File: src/rtl/pool_ctrl_pkg.sv
// Shared types and defaults for the pooling-stage PIPO row-buffer sequencer.
package pool_ctrl_pkg;

  localparam int ROW_W_DEF     = 8;
  localparam int MAP_W_DEF     = 8;
  localparam int POOL_ROWS_DEF = 2;
  localparam int TOT_W_DEF     = ROW_W_DEF + MAP_W_DEF;

  typedef enum logic [1:0] {
    IDLE,
    LOAD,
    XFER,
    PRESENT
  } state_e;

  // Width needed to count every row of a run (rows * maps).
  function automatic int tot_w(input int row_w, input int map_w);
    return row_w + map_w;
  endfunction

endpackage

File: src/rtl/pool_idx_counter.sv
// Row/map wrapping position counter; row wraps at lim_row and bumps the map.
// Registered position, combinational last flags; clr has priority over en.
module pool_idx_counter
  import pool_ctrl_pkg::*;
#(
  parameter int ROW_W = ROW_W_DEF,
  parameter int MAP_W = MAP_W_DEF
) (
  input  logic             clk,
  input  logic             nrst,
  input  logic             clr,
  input  logic             en,
  input  logic [ROW_W-1:0] lim_row,
  input  logic [MAP_W-1:0] lim_map,
  output logic [ROW_W-1:0] row,
  output logic [MAP_W-1:0] map,
  output logic             last_row,
  output logic             last
);

  logic [ROW_W-1:0] row_q, row_d;
  logic [MAP_W-1:0] map_q, map_d;
  logic             last_map;

  assign last_row = (row_q == lim_row);
  assign last_map = (map_q == lim_map);
  assign last     = last_row && last_map;
  assign row      = row_q;
  assign map      = map_q;

  always_comb begin
    row_d = row_q;
    map_d = map_q;
    if (clr) begin
      row_d = '0;
      map_d = '0;
    end else if (en) begin
      if (last_row) begin
        row_d = '0;
        map_d = last_map ? '0 : map_q + MAP_W'(1);
      end else begin
        row_d = row_q + ROW_W'(1);
      end
    end
  end

  always_ff @(posedge clk or negedge nrst) begin
    if (!nrst) begin
      row_q <= '0;
      map_q <= '0;
    end else begin
      row_q <= row_d;
      map_q <= map_d;
    end
  end

endmodule

File: src/rtl/pool_pipo_ctrl.sv
// Sequences PIPO wr_ctrl/r_ctrl strobes and presents rows to max-pool; accept->present is 2 cycles.
// Upstream stalls (row_ready low) once one row is held behind the presented row.
module pool_pipo_ctrl
  import pool_ctrl_pkg::*;
#(
  parameter int ROW_W     = ROW_W_DEF,
  parameter int MAP_W     = MAP_W_DEF,
  parameter int POOL_ROWS = POOL_ROWS_DEF
) (
  input  logic                         clk,
  input  logic                         nrst,
  input  logic                         start,
  input  logic [ROW_W-1:0]             cfg_rows,
  input  logic [MAP_W-1:0]             cfg_maps,
  input  logic                         row_valid,
  output logic                         row_ready,
  output logic                         wr_ctrl,
  output logic                         r_ctrl,
  output logic                         pool_valid,
  input  logic                         pool_ready,
  output logic [$clog2(POOL_ROWS)-1:0] row_sel,
  output logic                         last_row,
  output logic                         busy,
  output logic                         done
);

  localparam int SEL_W = $clog2(POOL_ROWS);
  localparam int TOT_W = tot_w(ROW_W, MAP_W);

  state_e           state_q, state_d;
  logic [ROW_W-1:0] rows_q, rows_d;
  logic [MAP_W-1:0] maps_q, maps_d;
  logic [TOT_W-1:0] tot_q, tot_d;
  logic [TOT_W-1:0] acc_cnt_q, acc_cnt_d;
  logic             reg_full_q, reg_full_d;
  logic             done_q, done_d;
  logic [SEL_W-1:0] row_sel_q, row_sel_d;
  logic             last_row_q, last_row_d;

  logic             cnt_clr;
  logic             pr_en;
  logic             rows_pending;

  logic [ROW_W-1:0] acc_row, pr_row;
  logic [MAP_W-1:0] acc_map, pr_map;
  logic             acc_last_row, acc_last, pr_last_row, pr_last;
  logic             unused_idx;

  assign rows_pending = (acc_cnt_q < tot_q);
  assign wr_ctrl      = row_valid && row_ready;
  assign busy         = (state_q != IDLE);
  assign done         = done_q;
  assign row_sel      = row_sel_q;
  assign last_row     = last_row_q;
  assign unused_idx   = ^{acc_row, acc_map, acc_last_row, acc_last, pr_map, pr_last};

  pool_idx_counter #(.ROW_W(ROW_W), .MAP_W(MAP_W)) u_acc_cnt (
    .clk      (clk),
    .nrst     (nrst),
    .clr      (cnt_clr),
    .en       (wr_ctrl),
    .lim_row  (rows_q - ROW_W'(1)),
    .lim_map  (maps_q - MAP_W'(1)),
    .row      (acc_row),
    .map      (acc_map),
    .last_row (acc_last_row),
    .last     (acc_last)
  );

  pool_idx_counter #(.ROW_W(ROW_W), .MAP_W(MAP_W)) u_pr_cnt (
    .clk      (clk),
    .nrst     (nrst),
    .clr      (cnt_clr),
    .en       (pr_en),
    .lim_row  (rows_q - ROW_W'(1)),
    .lim_map  (maps_q - MAP_W'(1)),
    .row      (pr_row),
    .map      (pr_map),
    .last_row (pr_last_row),
    .last     (pr_last)
  );

  always_comb begin
    state_d    = state_q;
    rows_d     = rows_q;
    maps_d     = maps_q;
    tot_d      = tot_q;
    acc_cnt_d  = acc_cnt_q;
    reg_full_d = reg_full_q;
    done_d     = 1'b0;
    row_sel_d  = row_sel_q;
    last_row_d = last_row_q;
    cnt_clr    = 1'b0;
    pr_en      = 1'b0;
    row_ready  = 1'b0;
    r_ctrl     = 1'b0;
    pool_valid = 1'b0;

    case (state_q)
      IDLE: begin
        if (start) begin
          rows_d     = cfg_rows;
          maps_d     = cfg_maps;
          tot_d      = TOT_W'(cfg_rows) * TOT_W'(cfg_maps);
          acc_cnt_d  = '0;
          reg_full_d = 1'b0;
          cnt_clr    = 1'b1;
          // An empty run completes immediately without leaving IDLE.
          if (cfg_rows == '0 || cfg_maps == '0) begin
            done_d = 1'b1;
          end else begin
            state_d = LOAD;
          end
        end
      end

      LOAD: begin
        row_ready = 1'b1;
        if (row_valid) begin
          state_d = XFER;
        end
      end

      XFER: begin
        r_ctrl     = 1'b1;
        reg_full_d = 1'b0;
        pr_en      = 1'b1;
        row_sel_d  = SEL_W'(pr_row % ROW_W'(POOL_ROWS));
        last_row_d = pr_last_row;
        state_d    = PRESENT;
      end

      PRESENT: begin
        pool_valid = 1'b1;
        // Capture at most one row behind the one being presented.
        row_ready  = !reg_full_q && rows_pending;
        if (row_valid && row_ready) begin
          reg_full_d = 1'b1;
        end
        if (pool_ready) begin
          if (reg_full_q || (row_valid && row_ready)) begin
            state_d = XFER;
          end else if (rows_pending) begin
            state_d = LOAD;
          end else begin
            state_d = IDLE;
            done_d  = 1'b1;
          end
        end
      end

      default: state_d = IDLE;
    endcase

    if (row_valid && row_ready) begin
      acc_cnt_d = acc_cnt_q + TOT_W'(1);
    end
  end

  always_ff @(posedge clk or negedge nrst) begin
    if (!nrst) begin
      state_q    <= IDLE;
      rows_q     <= '0;
      maps_q     <= '0;
      tot_q      <= '0;
      acc_cnt_q  <= '0;
      reg_full_q <= 1'b0;
      done_q     <= 1'b0;
      row_sel_q  <= '0;
      last_row_q <= 1'b0;
    end else begin
      state_q    <= state_d;
      rows_q     <= rows_d;
      maps_q     <= maps_d;
      tot_q      <= tot_d;
      acc_cnt_q  <= acc_cnt_d;
      reg_full_q <= reg_full_d;
      done_q     <= done_d;
      row_sel_q  <= row_sel_d;
      last_row_q <= last_row_d;
    end
  end

endmodule

File: config.mk
export PLATFORM = asap7
export DESIGN_NAME = pool_pipo_ctrl
export DESIGN_NICKNAME = d
export VERILOG_FILES = /design/src/rtl/pool_ctrl_pkg.sv /design/src/rtl/pool_idx_counter.sv /design/src/rtl/pool_pipo_ctrl.sv
export SDC_FILE = /design/constraint.sdc
export NUM_CORES = 1
export LEC_CHECK = 0
export ABC_AREA = 1
export BUFFER_PORTS_ARGS = -buffer_cell BUFx4_ASAP7_75t_R
export CORE_ASPECT_RATIO = 2
export CORE_MARGIN = 1
export CORE_UTILIZATION = 57
export CORNER = TC
export DETAILED_ROUTE_END_ITERATION = 6
export PLACE_DENSITY = 0.8
export SYNTH_ARGS = -nofsm -noshare
export SYNTH_HDL_FRONTEND = slang
export SYNTH_SLANG_ARGS = --single-unit
File: constraint.sdc
# times in ps, capacitances in fF
create_clock -name clk -period 660 [get_ports clk]
set_input_delay 132 -clock clk [delete_from_list [all_inputs] [get_ports clk]]
set_output_delay 132 -clock clk [all_outputs]
set_load 2 [all_outputs]
File: asap7_excerpts/config.mk
# From asap7/config.mk (excerpt)
# The design's config.mk overrides what is set with ?=.
export DONT_USE_CELLS          = *x1p*_ASAP7* *xp*_ASAP7*
export DONT_USE_CELLS          += SDF* ICG*
export PLACE_DENSITY ?= 0.60
export MIN_ROUTING_LAYER       ?= M2
export MIN_CLK_ROUTING_LAYER   ?= M4
export MAX_ROUTING_LAYER       ?= M7
File: asap7_excerpts/tech.lef
# From asap7/lef/asap7_tech_1x_201209.lef (excerpt)
LAYER M2
  TYPE ROUTING ;
  DIRECTION HORIZONTAL ;
  WIDTH 0.018 ;
  PITCH 0.045 0.036 ;
END M2
LAYER M3
  TYPE ROUTING ;
  DIRECTION VERTICAL ;
  PITCH 0.036 ;
  WIDTH 0.018 ;
END M3
LAYER M4
  TYPE ROUTING ;
  DIRECTION HORIZONTAL ;
  PITCH 0.048 ;
  WIDTH 0.024 ;
END M4
LAYER M5
  TYPE ROUTING ;
  DIRECTION VERTICAL ;
  PITCH 0.048 ;
  WIDTH 0.024 ;
END M5
LAYER M6
  TYPE ROUTING ;
  DIRECTION HORIZONTAL ;
  PITCH 0.064 ;
  WIDTH 0.032 ;
END M6
LAYER M7
  TYPE ROUTING ;
  DIRECTION VERTICAL ;
  PITCH 0.064 ;
  WIDTH 0.032 ;
  TYPE ROUTING ;
  DIRECTION VERTICAL ;
END M7
# From asap7/lef/asap7sc7p5t_28_R_1x_220121a.lef (excerpt)
SITE asap7sc7p5t
  CLASS CORE ;
  SIZE 0.054 BY 0.270 ;
END asap7sc7p5t
File: asap7_excerpts/setRC.tcl
# From asap7/setRC.tcl (excerpt)
# Resistance in kohm and capacitance in fF, per um of wire. Final timing uses extracted values instead.
set_layer_rc -layer M2 -resistance 4.62311E-02 -capacitance 1.84542E-01
set_layer_rc -layer M3 -resistance 3.63251E-02 -capacitance 1.53955E-01
set_layer_rc -layer M4 -resistance 2.03083E-02 -capacitance 1.89434E-01
set_layer_rc -layer M5 -resistance 1.93005E-02 -capacitance 1.71593E-01
set_layer_rc -layer M6 -resistance 1.18619E-02 -capacitance 1.76146E-01
set_layer_rc -layer M7 -resistance 1.25311E-02 -capacitance 1.47030E-01
set_wire_rc -signal -resistance 3.23151E-02 -capacitance 1.73323E-01
set_wire_rc -clock -resistance 5.13971E-02 -capacitance 1.44549E-01
File: asap7_excerpts/cells.lib
/* Parts of the Liberty data used for synthesis and timing (excerpt, values as in the source).
   Cells: for some kinds of gate, the type with the most total area after synthesis of run 1. It
   also covers part of the worst setup path after synthesis of run 1. Some of that path's arcs have
   their delay table, in full. All files have the units and conditions of the first. Other cells,
   attributes and tables are omitted. */
/* asap7/lib/NLDM/asap7sc7p5t_AO_RVT_TT_nldm_211120.lib.gz */
library (asap7sc7p5t_AO_RVT_TT_nldm_211120) {
  delay_model : table_lookup;
  capacitive_load_unit (1,ff);
  leakage_power_unit : "1pW";
  time_unit : "1ps";
  voltage_unit : "1V";
  nom_temperature : 25;
  nom_voltage : 0.7;
  operating_conditions (PVT_0P7V_25C) {
    process : 1;
    temperature : 25;
    voltage : 0.7;
  }
  lu_table_template (delay_template_7x7_x1) {
    variable_1 : input_net_transition;
    variable_2 : total_output_net_capacitance;
  }
  cell (AO21x1_ASAP7_75t_R) {
    area : 0.08748;
    pin (Y) {
      direction : output;
      function : "(A1 * A2) + (B)";
      timing () {
        related_pin : "A1";
        timing_sense : positive_unate;
        timing_type : combinational;
        cell_rise (delay_template_7x7_x1) {
          index_1 ("5, 10, 20, 40, 80, 160, 320");
          index_2 ("0.72, 1.44, 2.88, 5.76, 11.52, 23.04, 46.08");
          values ( \
            "16.8285, 20.1315, 26.1334, 37.6339, 60.389, 105.778, 196.485", \
            "17.9467, 21.2481, 27.2445, 38.7606, 61.5235, 106.916, 197.625", \
            "20.0007, 23.3056, 29.3142, 40.8346, 63.5969, 109.003, 199.711", \
            "23.2077, 26.5691, 32.6803, 44.2963, 67.0603, 112.454, 203.159", \
            "27.6701, 31.1322, 37.3384, 48.9916, 71.9463, 117.421, 208.067", \
            "33.8529, 37.4959, 43.7867, 55.4541, 78.312, 123.786, 214.718", \
            "41.1991, 45.2158, 51.8244, 63.7068, 86.6787, 131.555, 222.424" \
          );
        }
      }
    }
    pin (A1) {
      direction : input;
      capacitance : 0.556025;
      rise_capacitance : 0.556025;
      fall_capacitance : 0.547479;
    }
    pin (A2) {
      direction : input;
      capacitance : 0.57002;
      rise_capacitance : 0.57002;
      fall_capacitance : 0.56961;
    }
    pin (B) {
      direction : input;
      capacitance : 0.570737;
      rise_capacitance : 0.56451;
      fall_capacitance : 0.570737;
    }
  }
}
/* asap7/lib/NLDM/asap7sc7p5t_INVBUF_RVT_TT_nldm_220122.lib.gz */
library (asap7sc7p5t_INVBUF_RVT_TT_nldm_211120) {
  lu_table_template (delay_template_7x7_x1) {
    variable_1 : input_net_transition;
    variable_2 : total_output_net_capacitance;
  }
  cell (INVx1_ASAP7_75t_R) {
    area : 0.04374;
    pin (Y) {
      direction : output;
      function : "!A";
      timing () {
        related_pin : "A";
        timing_sense : negative_unate;
        timing_type : combinational;
        cell_fall (delay_template_7x7_x1) {
          index_1 ("5, 10, 20, 40, 80, 160, 320");
          index_2 ("0.72, 1.44, 2.88, 5.76, 11.52, 23.04, 46.08");
          values ( \
            "6.00518, 8.39622, 13.0781, 22.4237, 41.1426, 78.379, 153.031", \
            "7.71302, 10.1596, 14.8368, 24.1492, 42.761, 80.0613, 154.617", \
            "10.1061, 13.3743, 18.4017, 27.697, 46.399, 83.5346, 158.105", \
            "13.269, 17.8226, 24.5832, 35.049, 53.655, 90.7296, 165.181", \
            "17.3575, 23.7179, 33.1966, 47.1425, 68.0362, 105.158, 179.514", \
            "22.5185, 31.2389, 44.3655, 63.7283, 92.1292, 134.491, 208.906", \
            "28.6074, 40.4989, 58.5851, 85.3283, 124.678, 182.428, 267.697" \
          );
        }
      }
    }
    pin (A) {
      direction : input;
      capacitance : 0.619928;
      rise_capacitance : 0.619928;
      fall_capacitance : 0.619647;
    }
  }
}
/* asap7/lib/NLDM/asap7sc7p5t_SEQ_RVT_TT_nldm_220123.lib */
library (asap7sc7p5t_SEQ_RVT_TT_nldm_220123) {
  cell (DFFASRHQNx1_ASAP7_75t_R) {
    area : 0.37908;
    leakage_power () {
      value : 288.555;
    }
    pin (QN) {
      direction : output;
      function : "IQN";
    }
    pin (CLK) {
      direction : input;
      capacitance : 0.462899;
      rise_capacitance : 0.462899;
      fall_capacitance : 0.461096;
    }
    pin (D) {
      direction : input;
      capacitance : 0.561679;
      rise_capacitance : 0.561679;
      fall_capacitance : 0.558755;
    }
    pin (RESETN) {
      direction : input;
      capacitance : 0.73979;
      rise_capacitance : 0.73979;
      fall_capacitance : 0.737324;
    }
    pin (SETN) {
      direction : input;
      capacitance : 1.07945;
      rise_capacitance : 1.07724;
      fall_capacitance : 1.07945;
    }
    ff (IQN,IQNN) {
      clear : "!SETN";
      clocked_on : "CLK";
      next_state : "!D";
      preset : "!RESETN";
    }
  }
}
/* asap7/lib/NLDM/asap7sc7p5t_SIMPLE_RVT_TT_nldm_211120.lib.gz */
library (asap7sc7p5t_SIMPLE_RVT_TT_nldm_211120) {
  lu_table_template (delay_template_7x7_x1) {
    variable_1 : input_net_transition;
    variable_2 : total_output_net_capacitance;
  }
  cell (AND2x2_ASAP7_75t_R) {
    area : 0.08748;
    leakage_power () {
      value : 149.786;
    }
    pin (Y) {
      direction : output;
      function : "(A * B)";
    }
    pin (A) {
      direction : input;
      capacitance : 0.483326;
      rise_capacitance : 0.483326;
      fall_capacitance : 0.470103;
    }
    pin (B) {
      direction : input;
      capacitance : 0.526322;
      rise_capacitance : 0.526025;
      fall_capacitance : 0.526322;
    }
  }
  cell (FAx1_ASAP7_75t_R) {
    area : 0.20412;
    leakage_power () {
      value : 212.189;
    }
    pin (CON) {
      direction : output;
      function : "(!A * !B) + (!A * !CI) + (!B * !CI)";
    }
    pin (SN) {
      direction : output;
      function : "(A * B * !CI) + (A * !B * CI) + (!A * B * CI) + (!A * !B * !CI)";
    }
    pin (A) {
      direction : input;
      capacitance : 1.82696;
      rise_capacitance : 1.82329;
      fall_capacitance : 1.82696;
    }
    pin (B) {
      direction : input;
      capacitance : 1.99671;
      rise_capacitance : 1.99586;
      fall_capacitance : 1.99671;
    }
    pin (CI) {
      direction : input;
      capacitance : 1.49446;
      rise_capacitance : 1.4923;
      fall_capacitance : 1.49446;
    }
  }
  cell (NOR2x1_ASAP7_75t_R) {
    area : 0.08748;
    leakage_power () {
      value : 82.0628;
    }
    pin (Y) {
      direction : output;
      function : "(!A * !B)";
      timing () {
        related_pin : "B";
        timing_sense : negative_unate;
        timing_type : combinational;
        cell_fall (delay_template_7x7_x1) {
          index_1 ("5, 10, 20, 40, 80, 160, 320");
          index_2 ("0.72, 1.44, 2.88, 5.76, 11.52, 23.04, 46.08");
          values ( \
            "7.43746, 9.9339, 14.7059, 24.0768, 42.7838, 80.1094, 154.764", \
            "9.06089, 11.5417, 16.4448, 25.7787, 44.5342, 81.8424, 156.466", \
            "11.6821, 14.8341, 19.867, 29.299, 48.0189, 85.2409, 159.968", \
            "15.2783, 19.5744, 26.2043, 36.3938, 55.0684, 92.5107, 166.811", \
            "20.1884, 25.9605, 35.1044, 48.7026, 69.7167, 107.044, 181.205", \
            "26.9752, 34.8514, 47.2917, 66.0905, 94.0984, 135.964, 210.14", \
            "36.3657, 47.0843, 63.6853, 89.4632, 127.108, 184.665, 268.804" \
          );
        }
      }
    }
    pin (A) {
      direction : input;
      capacitance : 1.00136;
      rise_capacitance : 0.963743;
      fall_capacitance : 1.00136;
    }
    pin (B) {
      direction : input;
      capacitance : 1.01718;
      rise_capacitance : 1.01718;
      fall_capacitance : 1.01471;
    }
  }
  cell (XOR2x2_ASAP7_75t_R) {
    area : 0.16038;
    leakage_power () {
      value : 239.295;
    }
    pin (Y) {
      direction : output;
      function : "(A * !B) + (!A * B)";
    }
    pin (A) {
      direction : input;
      capacitance : 0.920837;
      rise_capacitance : 0.839147;
      fall_capacitance : 0.920837;
    }
    pin (B) {
      direction : input;
      capacitance : 0.972031;
      rise_capacitance : 0.972031;
      fall_capacitance : 0.964337;
    }
  }
}
Cells and area after synthesis of run 1, for the excerpt's cell types
Cells by type
  DFFASRHQNx1: count 54, area of all instances 20.470 µm²
  XOR2x2: count 52, area of all instances 8.340 µm²
  FAx1: count 34, area of all instances 6.940 µm²
  AND2x2: count 71, area of all instances 6.211 µm²
  NOR2x1: count 57, area of all instances 4.986 µm²
  INVx1: count 102, area of all instances 4.461 µm²
  AO21x1: count 40, area of all instances 3.499 µm²
  other types (38): count 241, area of all instances 27.804 µm²
  all cells: count 651, area of all instances 82.712 µm²

Worst setup path after synthesis of run 1, arc by arc
No wires, ideal clock.
Launch
  kind: in2reg
  arrival at the input port: 132.0 ps
Arcs
  BUFx2: arc A -> Y, edges fall -> fall, input slew 0.0 ps, fanout 10, output load 5.98 fF, cell delay 25.4 ps, arrival at the output 157.4 ps
  NAND2x1: arc A -> Y, edges fall -> rise, input slew 24.4 ps, fanout 1, output load 0.84 fF, cell delay 17.5 ps, arrival at the output 174.9 ps
  XOR2x2: arc A -> Y, edges rise -> fall, input slew 17.8 ps, fanout 2, output load 1.33 fF, cell delay 29.7 ps, arrival at the output 204.6 ps
  AO32x1: arc A2 -> Y, edges fall -> fall, input slew 11.6 ps, fanout 1, output load 2.00 fF, cell delay 35.3 ps, arrival at the output 239.9 ps
  FAx1: arc B -> CON, edges fall -> rise, input slew 20.1 ps, fanout 1, output load 0.62 fF, cell delay 24.4 ps, arrival at the output 264.3 ps
  FAx1: arc CON -> SN, edges rise -> fall, input slew 33.2 ps, fanout 1, output load 0.62 fF, cell delay 16.2 ps, arrival at the output 280.5 ps
  INVx1: arc A -> Y, edges fall -> rise, input slew 24.3 ps, fanout 1, output load 1.49 fF, cell delay 16.7 ps, arrival at the output 297.2 ps
  FAx1: arc CI -> SN, edges rise -> fall, input slew 19.4 ps, fanout 1, output load 0.62 fF, cell delay 38.8 ps, arrival at the output 336.0 ps
  INVx1: arc A -> Y, edges fall -> rise, input slew 24.1 ps, fanout 1, output load 2.00 fF, cell delay 18.8 ps, arrival at the output 354.8 ps
  FAx1: arc B -> SN, edges rise -> fall, input slew 23.2 ps, fanout 2, output load 1.96 fF, cell delay 65.7 ps, arrival at the output 420.5 ps
  NOR2x1: arc A -> Y, edges fall -> rise, input slew 46.9 ps, fanout 2, output load 1.18 fF, cell delay 20.1 ps, arrival at the output 440.6 ps
  INVx1: arc A -> Y, edges rise -> fall, input slew 22.9 ps, fanout 2, output load 2.24 fF, cell delay 16.9 ps, arrival at the output 457.5 ps
  NAND2x1: arc B -> Y, edges fall -> rise, input slew 19.9 ps, fanout 3, output load 2.49 fF, cell delay 21.0 ps, arrival at the output 478.6 ps
  OAI21x1: arc A2 -> Y, edges rise -> fall, input slew 30.6 ps, fanout 1, output load 0.55 fF, cell delay 12.0 ps, arrival at the output 490.6 ps
  AO21x1: arc A1 -> Y, edges fall -> fall, input slew 16.1 ps, fanout 3, output load 2.11 fF, cell delay 28.6 ps, arrival at the output 519.2 ps
  AO21x1: arc A1 -> Y, edges fall -> fall, input slew 19.0 ps, fanout 3, output load 2.52 fF, cell delay 31.1 ps, arrival at the output 550.4 ps
  AOI21x1: arc A2 -> Y, edges fall -> rise, input slew 21.4 ps, fanout 2, output load 1.86 fF, cell delay 19.1 ps, arrival at the output 569.5 ps
  NOR2x1: arc B -> Y, edges rise -> fall, input slew 24.6 ps, fanout 1, output load 0.55 fF, cell delay 11.7 ps, arrival at the output 581.2 ps
  AO21x1: arc A1 -> Y, edges fall -> fall, input slew 13.7 ps, fanout 1, output load 0.92 fF, cell delay 23.2 ps, arrival at the output 604.4 ps
  XOR2x2: arc A -> Y, edges fall -> rise, input slew 11.2 ps, fanout 1, output load 0.56 fF, cell delay 31.9 ps, arrival at the output 636.3 ps
  AO21x1: arc A1 -> Y, edges rise -> rise, input slew 9.0 ps, fanout 1, output load 0.56 fF, cell delay 17.0 ps, arrival at the output 653.2 ps
At the end point
  arrival time: 653.2 ps
  data required time: 640.6 ps
  slack: -12.7 ps

==> results of run 1 <==
==> per-layer routing <==
metal	part of all wire, %	GRT usage [%]	vias up	wire (µm)
M7	0	0	-	0
M6	0	0	0	0
M5	3.5	2.869	0	48
M4	3.1	0.9524	30	43
M3	66	23.91	144	905
M2	28	14.15	3002	383
M1	-	-	2101	-
==> critical path, delay by kind of cell <==
| kind | cells | cell delay, ps |
|---|---|---|
| AO/OA/AOI/OAI | 5 | 96 |
| buffers and inverters | 5 | 98 |
| adder cells (fa/ha/maj) | 4 | 210 |
| AND/OR/NAND/NOR | 6 | 129 |
==> sequential cells by signal, indices dropped and copies added, names as in the netlist <==
signal and flops:
done 1, reg_full_q 1, tot_q 16, row_sel 1, acc_cnt_q 16, u_pr_cnt.row 8
last_row 1, rows_q 8, state_q 2
==> synth_stat cells, types with 2 or more instances <==
cell and instances:
BUFx2 22, INVx2 4, AO22x2 2, NOR2x2 2
BUFx12f 3, NOR2x1 57, AOI21x1 16, INVx3 7
NOR3x2 2, NAND3x2 3, XNOR2x2 5, NAND2x1 47
XOR2x2 52, AND3x1 9, OR4x1 5, AOI22x1 5
INVx1 102, OR3x1 6, OA22x2 2, OR2x2 3
AND2x2 71, OA21x2 9, NAND2x2 14, OAI22x1 16
NAND3x1 6, FAx1 34, OAI21x1 28, AND3x4 2
AO32x1 3, DFFASRHQNx1 54, AO21x1 40, AO22x1 7
==> logic make-up (layout without fill, tap and decap cells) <==
family | Yosys count | in the layout | synth area share [%]
and+or+nand+nor | 231 | 231 | 27.87
AOI/OAI and AO/OA | 130 | 130 | 17.87
other | 1 | 54 | 0.05288
DFF | 54 | 54 | 24.75
buffers and inverters | 143 | 192 | 9.854
adders and majority gates | 35 | 35 | 8.549
xor gates and xnor gates | 57 | 57 | 11.05
==> power breakdown <==
part	switching, W	internal, W
clock	0.0000314	0.0000202
sequential	0.0000679	0.000150
combinational	0.000282	0.000261
==> metrics by stage <==
| stage | power, W | setup TNS, ps | instances |
|---|---|---|---|
| after floorplan | 0.0006935 | -3.392 | 704 |
| after global placement | 0.0007527 | -34.15 | 869 |
| after CTS | 0.0008146 | 0 | 877 |
| final | 0.0008123 | 0 | 877 |
| after global routing | 0.0008448 | 0 | 877 |
| after detailed placement | 0.0007647 | -100.3 | 869 |
==> worst paths after layout <==
| kind | startpoint | end | slack, ps | cells after the start |
|---|---|---|---|---|
| min reg2reg | acc_cnt_q[7]$_DFFE_PN0P_ | acc_cnt_q[7]$_DFFE_PN0P_ | 55 | 1 |
| max in group asynchronous | nrst | rows_q[3]$_DFFE_PN0P_ | 533 | 1 |
| min | acc_cnt_q[7]$_DFFE_PN0P_ | acc_cnt_q[7]$_DFFE_PN0P_ | 55 | 1 |
| min in group asynchronous | nrst | acc_cnt_q[3]$_DFFE_PN0P_ | 91 | 1 |
| max reg2reg | acc_cnt_q[1]$_DFFE_PN0P_ | acc_cnt_q[15]$_DFFE_PN0P_ | 268 | 12 |
| max | cfg_rows[5] | tot_q[13]$_DFFE_PN0P_ | 35 | 20 |
==> cell type report <==
| class | count | area (µm²) | area share (%) |
|---|---|---|---|
| sequential | 54 | 20.47 | 21.91 |
| clock buffer | 6 | 0.6853 | 0.7333 |
| tie | 54 | 2.362 | 2.528 |
| clock inverter | 2 | 0.1458 | 0.1560 |
| inverter | 115 | 5.438 | 5.820 |
| timing repair buffer | 69 | 6.444 | 6.897 |
| tap | 124 | 3.616 | 3.870 |
| multi-input combinational | 453 | 54.28 | 58.09 |
==> flow_summary.ini, run 1 <==
[cells_and_area]
final_cell_mix = INVx1, AND2x2, NOR2x1
diodes = 0
final_common_cell = INVx1
drive_above_1_share_pct = 34.93
utilization_pct = 65.84
stdcell_area_um2 = 93.44
nNetsFinal = 807
fillers = 747
syn2layout_area_growth_pct = 12.97

[clock_tree]
ctsResizeCount = 0
cts_root_buffer = BUFx4
cts_setup_buffers = 0
cts_buffer_depth = 2
cts_tree = done
clkSlewWorstSetupHoldPaths_ps = 30
hold_buffers = 0
ctsHtreeMaxLevel = 2
clk_latency_ps = 59
cts.sinks = 54
numCtsBuffers = 5

[setup_path]
critical_path_arrival_ps = 669
crit_fanout = 8
cp-end-kind = flop
slowest_stage = FAx1
critPathRequiredTime_ps = 704
crit_type = in2reg
slowest_delay_ps = 69
startpoint_type = input port
crit_chain = BUFx4 > AND2x4 > FAx1 > INVx1 > FAx1 > INVx1 > FAx1 > INVx1 > FAx1 > NOR2x1 > INVx1 > AND2x2 > AND2x2 > AO21x1 > NAND2x1 > AO21x1 > OAI21x1 > AND2x2 > AOI21x1 > AO21x1

[timing]
max-slew-margin-rel_pct = 58.27
fin_ws_ps = 34.92
hold_ws_ps = 55.36
max_freq_mhz = 1600
hold_viol = 0
skew_ps = 4.005
worstMarginPinSlew_ps = 133.5
post-route-min-period_ps = 625.1
fin_crit_sh_pct = 94.71
rsz0062_at_grt = no
finalSetupViolCount = 0
drv_slew = 0

[floorplan]
die_height_um = 19.03
ioPinCount = 29
initial_core_util_pct = 58.28
core_area_um2 = 141.9
fp.dieW_um = 10.52
row_count = 62
die_area_um2 = 200.2

[yosys]
ys_types = 45
syn_area_um2 = 82.71
synthTopCellsByArea = DFFASRHQNx1, XOR2x2, FAx1
yosysWarnings = 1
synthCells = 651
yosysTopAreaCellShare_pct = 24.75
synth_flop_cell = DFFASRHQNx1
syn_area_per_cell_um2 = 0.1271
synth_area_leader_cell = DFFASRHQNx1
synth_seq_area_share_pct = 24.75
ys_seq_elements = 54
async_flop_share_pct = 100.0

[global_routing]
grt_overflow = 0
grt_pass1_vias = 5364
grt_pass1_wl_um = 2337
grt_max_degree = 55
grt_use_total_pct = 8.899

[routing]
post-route-drc-count = 0
vias = 5277
avgRoutedWirePerCell_um = 1.574
ant_nets = 0
dr.pass1.iters = 4
vias_per_cell = 6.017
drtIter0Drc = 64
wirelength_um = 1380

[power_and_ir_drop]
power_density_nw_per_um2 = 8693
p_leak_nw = 66.85
ir_worst_vdd_uv = 2738

[placed_design]
dp.final_hpwl_um = 1216
placed_area_um2 = 92.61
port_buffers = 28
gp_congestion = 0.5471
dp_slack_ps = -27.35

[worst_hold_path]
hold_class = reg2reg

[run_status]
outcome = completed

[flow_run]
drv_cap = 0
Note: power is estimated with default switching activity, not from simulation.
==> inputs of run 2 (changes only) <==
--- a/config.mk
+++ b/config.mk
@@ -7,12 +7,14 @@
 export LEC_CHECK = 0
 export ABC_AREA = 1
 export BUFFER_PORTS_ARGS = -buffer_cell BUFx4_ASAP7_75t_R
+export CELL_PAD_IN_SITES_DETAIL_PLACEMENT = 0
+export CELL_PAD_IN_SITES_GLOBAL_PLACEMENT = 2
 export CORE_ASPECT_RATIO = 2
 export CORE_MARGIN = 1
-export CORE_UTILIZATION = 57
+export CORE_UTILIZATION = 38
 export CORNER = TC
 export DETAILED_ROUTE_END_ITERATION = 6
-export PLACE_DENSITY = 0.8
+export PLACE_DENSITY_LB_ADDON = 0.1
 export SYNTH_ARGS = -nofsm -noshare
 export SYNTH_HDL_FRONTEND = slang
 export SYNTH_SLANG_ARGS = --single-unit
==> run 2 against run 1 <==
Effect of this change: first-iteration DRC count grew 50%; worst setup slack gained 1.5 ps; clock power shrank 5.4%; non-clock buffer count grew 6; total power shrank 0.20%; global-route usage shrank 1.8 points; final cell count grew 3.6%; via count shrank 1.6%; fmax grew 0.24%; critical path depth is the same; final area grew 1.4%.
==> flow_summary.ini, run 2 (synthesis results as in run 1) <==
[routing]
vias_per_cell = 5.712
vias = 5192
dr.pass1.iters = 3
avgRoutedWirePerCell_um = 1.708
post-route-drc-count = 0
drtIter0Drc = 96
wirelength_um = 1553
ant_nets = 0
dr_wl_m3_um = 1005
m2_length_um = 483
route.m4.wl_um = 36

[timing]
max-slew-margin-rel_pct = 52.70
drv_slew = 0
rsz0062_at_grt = no
fin_crit_sh_pct = 94.48
max_freq_mhz = 1604
skew_ps = 4.258
worstMarginPinSlew_ps = 151.4
hold_viol = 0
finalSetupViolCount = 0
post-route-min-period_ps = 623.6

[setup_path]
reg2reg_setup_slack_ps = 274
crit_chain = BUFx4 > NAND2x1 > XOR2x2 > AO32x1 > FAx1 > INVx1 > FAx1 > INVx1 > FAx1 > NOR2x1 > INVx2 > NAND2x2 > OAI21x1 > AO21x1 > AO21x1 > AOI21x1 > NOR2x1 > AO21x1 > XOR2x2 > AO21x1
slowest_stage = FAx1
crit_type = in2reg
critical-path-top-delay-family = compound AO/OA/AOI/OAI gates
rr_startpoint = acc_cnt_q[1]$_DFFE_PN0P_
rr_endpoint = acc_cnt_q[15]$_DFFE_PN0P_
critical_path_arrival_ps = 666
crit_fanout = 5
path_buf_inv = 4
reg2regPathDepth = 12
critPathRequiredTime_ps = 703
startpoint_type = input port
slowest_delay_ps = 69
cp-end-kind = flop
cpMostUsedCell = AO21x1

[clock_tree]
cts_root_buffer = BUFx4
ctsHtreeMaxLevel = 2
numCtsBuffers = 5
cts_setup_buffers = 0
clk_latency_ps = 60
hold_buffers = 0
cts_buffer_depth = 2
clkSlewWorstSetupHoldPaths_ps = 29
ctsResizeCount = 0
cts.sinks = 54
cts_tree = done

[placed_design]
dp.final_hpwl_um = 1359
gp_congestion = 0.5437
port_buffers = 28

[global_routing]
grt_pass1_wl_um = 2589
grt_pass1_vias = 5385
grt_use_total_pct = 7.124
grt_overflow = 0
grt_max_degree = 55

[cells_and_area]
utilization_pct = 44.54
fillers = 1189
syn2layout_area_growth_pct = 14.56
diodes = 0
final_cell_mix = INVx1, AND2x2, NOR2x1
nNetsFinal = 813
final_common_cell = INVx1
drive_above_1_share_pct = 35.27
biggestRegsByFlops = acc_cnt_q (16), tot_q (16)

[power_and_ir_drop]
power.total_w = 0.0008107
pwr-share-comb_pct = 67.2
p_int_w = 0.0004314
p_leak_nw = 67.62
switching_share_pct = 46.79
power.switching_w = 0.0003793
power_density_nw_per_um2 = 8556
pwr-share-seq_pct = 26.8
ir_worst_vdd_uv = 3710
clockPowerShare_pct = 6.0

[worst_hold_path]
hold_class = reg2reg
min_to = acc_cnt_q[7]$_DFFE_PN0P_
holdPathStages = 1
hp-start = acc_cnt_q[7]$_DFFE_PN0P_

[run_status]
outcome = completed

[floorplan]
die_height_um = 22.86
initial_core_util_pct = 38.88
die_area_um2 = 284.2
core_area_um2 = 212.8
ioPinCount = 29
fp.dieW_um = 12.43
row_count = 76

[flow_run]
drv_cap = 0
run 2: area by class of cell:
cell class,instances,area [µm²],share of cell area (%)
timing repair buffer,75,7.086,7.478
tie,54,2.362,2.493
multi-input combinational,453,54.28,57.29
clock buffer,6,0.6853,0.7232
inverter,115,5.438,5.739
sequential,54,20.47,21.60
tap,152,4.432,4.678
run 2: routing by layer:
| metal | up-vias | track usage (%) | part of all wire, % |
|---|---|---|---|
| M7 | - | 0 | 0 |
| M6 | 0 | 0 | 0 |
| M5 | 0 | 1.760 | 1.8 |
| M4 | 12 | 0.8450 | 2.3 |
| M3 | 84 | 18.64 | 65 |
| M2 | 2984 | 12.20 | 31 |
| M1 | 2112 | - | - |
run 2: power by group through the flow:
stage               clock (W)  sequential, W  combinational (W)
finish              0.0000488       0.000217           0.000545
global placement            0       0.000220           0.000544
CTS                 0.0000503       0.000218           0.000551
detailed placement          0       0.000220           0.000550
floorplan                   0       0.000203           0.000491
global route        0.0000527       0.000222           0.000576
run 2: worst max path at each step:
stage                 from                    end  cells past startpoint
2_1_floorplan  cfg_rows[1]  tot_q[14]$_DFFE_PN0P_                     20
3_3_place_gp   cfg_maps[3]  tot_q[14]$_DFFE_PN0P_                     20
3_5_place_dp   cfg_maps[3]  tot_q[14]$_DFFE_PN0P_                     20
4_1_cts        cfg_maps[3]  tot_q[14]$_DFFE_PN0P_                     20
5_1_grt        cfg_maps[3]  tot_q[14]$_DFFE_PN0P_                     20
6_report       cfg_maps[3]  tot_q[14]$_DFFE_PN0P_                     20
run 2: per-stage QoR:
stage	setup TNS, ps	cells	area [µm²]	hold WS [ps]	setup slack [ps]
floorplan	-3.392	704	85.47	54.72	-1.715
global placement	-73.63	903	94.07	56.35	-22.50
detailed placement	-93.55	903	94.07	57.12	-29.48
CTS	0	909	94.76	55.93	37.27
global route	0	909	94.76	57.50	17.61
finish	0	909	94.76	55.69	36.43
==> inputs of run 3 (changes only) <==
--- a/config.mk
+++ b/config.mk
@@ -5,7 +5,6 @@
 export SDC_FILE = /design/constraint.sdc
 export NUM_CORES = 1
 export LEC_CHECK = 0
-export ABC_AREA = 1
 export BUFFER_PORTS_ARGS = -buffer_cell BUFx4_ASAP7_75t_R
 export CELL_PAD_IN_SITES_DETAIL_PLACEMENT = 0
 export CELL_PAD_IN_SITES_GLOBAL_PLACEMENT = 2
==> run 3 against run 2 <==
Effect of this change: non-clock buffer count grew 24; clock skew grew 0.12 ps; worst setup slack lost 25 ps; via count grew 8.5%; highest routed layer unchanged.
==> flow_summary.ini, run 3 <==
[yosys]
synth_xor_area_share_pct = 10.95
synth_seq_area_share_pct = 25.40
synthTopCellsByCount = INVx1, AND2x2, DFFASRHQNx1, AO21x1, XNOR2x2
yosysTopAreaCellShare_pct = 25.40
synth_flop_cell = DFFASRHQNx1
synth_area_leader_cell = DFFASRHQNx1
synthTopCellsByArea = DFFASRHQNx1, XNOR2x2, FAx1
ys_seq_elements = 54
synth_compound_area_share_pct = 21.35
yosysWarnings = 1
synth_comb_area_leader = simple AND/OR/NAND/NOR gates
synthAdderAreaFrac_pct = 10.73
syn_area_per_cell_um2 = 0.1244
synth_most_common_cell = INVx1
async_flop_share_pct = 100.0
syn_area_um2 = 80.58
ys_types = 37
synthSimpleGateAreaFrac_pct = 23.27
synthCells = 648

[timing]
finalSetupViolCount = 0
rsz0062_at_grt = yes
fin_crit_sh_pct = 98.33
worstMarginPinSlew_ps = 189.9
skew_ps = 4.373
hold_viol = 0
max_freq_mhz = 1541
drv_slew = 0
post-route-min-period_ps = 649.0
fin_ws_ps = 11.05
max-slew-margin-rel_pct = 40.66

[floorplan]
ioPinCount = 29
die_height_um = 22.59
initial_core_util_pct = 38.79
fp.dieW_um = 12.30
die_area_um2 = 277.8
core_area_um2 = 207.8
row_count = 75

[clock_tree]
cts_root_buffer = BUFx4
cts_buffer_depth = 2
clk_latency_ps = 61
clkSlewWorstSetupHoldPaths_ps = 30
cts.sinks = 54
cts_tree = done
numCtsBuffers = 5
ctsHtreeMaxLevel = 2

[setup_path]
critPathRequiredTime_ps = 703
critical_path_arrival_ps = 692
startpoint_type = input port
reg2regPathDepth = 9
crit_type = in2reg
reg2reg_setup_slack_ps = 208
cp-end-kind = flop
rr_endpoint = acc_cnt_q[14]$_DFFE_PN0P_
rr_startpoint = acc_cnt_q[6]$_DFFE_PN0P_
crit_fanout = 11

[routing]
vias_per_cell = 6.103
post-route-drc-count = 0
ant_nets = 0
vias = 5633
avgRoutedWirePerCell_um = 1.823
wirelength_um = 1683
drtIter0Drc = 110
dr.pass1.iters = 4

[cells_and_area]
utilization_pct = 46.51
final_cell_mix = INVx1, BUFx3, AND2x2
syn2layout_area_growth_pct = 19.92
drive_above_1_share_pct = 43.08
diodes = 0
final_common_cell = INVx1
biggestRegsByFlops = acc_cnt_q (16), tot_q (16)
stdcell_area_um2 = 96.64
nNetsFinal = 827
instances_no_fill = 923

[worst_hold_path]
hold_class = reg2reg
min_to = u_pr_cnt.row[7]$_DFFE_PN0P_
hp-start = u_pr_cnt.row[7]$_DFFE_PN0P_
holdPathStages = 1

[global_routing]
grt_overflow = 0
grt_use_total_pct = 7.628
grt_pass1_vias = 5676
grt_pass1_wl_um = 2702
grt_max_degree = 55

[placed_design]
dp_slack_ps = -85.68
placed_area_um2 = 93.69
port_buffers = 28
dp.final_hpwl_um = 1425
dp.cells = 907
gp_congestion = 0.5767

[flow_run]
drv_cap = 0

[run_status]
outcome = completed

[power_and_ir_drop]
power_density_nw_per_um2 = 8086
p_leak_nw = 73.61
ir_worst_vdd_uv = 2493
power.total_w = 0.0007814
run 3: cell types whose count changed in the layout (fill, tap and decap cells not counted), sizes merged, moves of 22 or more:
cell   delta
XNOR2    +39
BUF      +24
INV      -22
XOR2     -41
NOR2     -31
NAND2    -29
run 3: cell type report:
cell class | instances | area (µm²)
fill | 1132 | 111.1
multi-input combinational | 467 | 54.31
sequential | 54 | 20.47
timing repair buffer | 99 | 10.40
tap | 150 | 4.374
inverter | 91 | 3.980
tie | 54 | 2.362
clock buffer | 6 | 0.5832
clock inverter | 2 | 0.1604
run 3: cells by family (layout without fill, tap and decap cells):
kind of cell,count (synthesis),in the layout
compound gates,154,154
xor+xnor,55,55
fa+ha+maj,47,47
buf+inv,126,198
flops,54,54
other cells,1,54
simple gates,211,211
run 3: power by group:
group          internal, W  switching (W)   total, W
logic             0.000295       0.000233   0.000528
clock network    0.0000167      0.0000319  0.0000487
registers         0.000149      0.0000558   0.000204
run 3: per-layer routing:
layer / wire length, µm / global-route usage, %
M4: 43 / 0.6500
M6: 0 / 0
M7: 0 / 0
M5: 54 / 2.422
M3: 1072 / 20.10
M2: 513 / 12.78
run 3: critical path: stages:
cell     delay [ps]
BUFx4            25
BUFx3            21
BUFx3            27
NAND2x1          17
XNOR2x2          38
XOR2x2           36
FAx1             53
INVx1            16
AND2x2           24
FAx1             23
BUFx3            25
MAJx2            31
OA221x2          37
OR3x1            32
AND3x4           29
OR3x1            32
OA211x2          39
XNOR2x2          30
OA21x2           19
run 3: worst max path at each step:
stage,end,depth (start not counted),from,slack (ps)
floorplan,tot_q[14]$_DFFE_PN0P_,17,cfg_rows[6],-45
global placement,tot_q[13]$_DFFE_PN0P_,17,cfg_maps[6],-82
detailed placement,tot_q[13]$_DFFE_PN0P_,17,cfg_maps[6],-86
CTS,tot_q[14]$_DFFE_PN0P_,19,cfg_maps[3],0.02
global route,tot_q[13]$_DFFE_PN0P_,17,cfg_rows[3],-5
finish,tot_q[13]$_DFFE_PN0P_,19,cfg_rows[0],11
run 3: through the flow:
step / setup TNS, ps / hold WS (ps)
floorplan: -146.4 / 62.69
global placement: -355.5 / 66.54
detailed placement: -387.9 / 68.02
CTS: 0 / 66.55
global route: -4.705 / 67.24
finish: 0 / 65.89
run 3: repair_timing:
| action | CTS | global route |
|---|---|---|
| gates resized for setup | 0 | 34 |
| setup buffers | 4 | 4 |
| hold buffers | 0 | 0 |
| hold endpoints to repair | 0 | 0 |
| pin swaps | 4 | 30 |
| setup endpoints to repair | 4 | 4 |
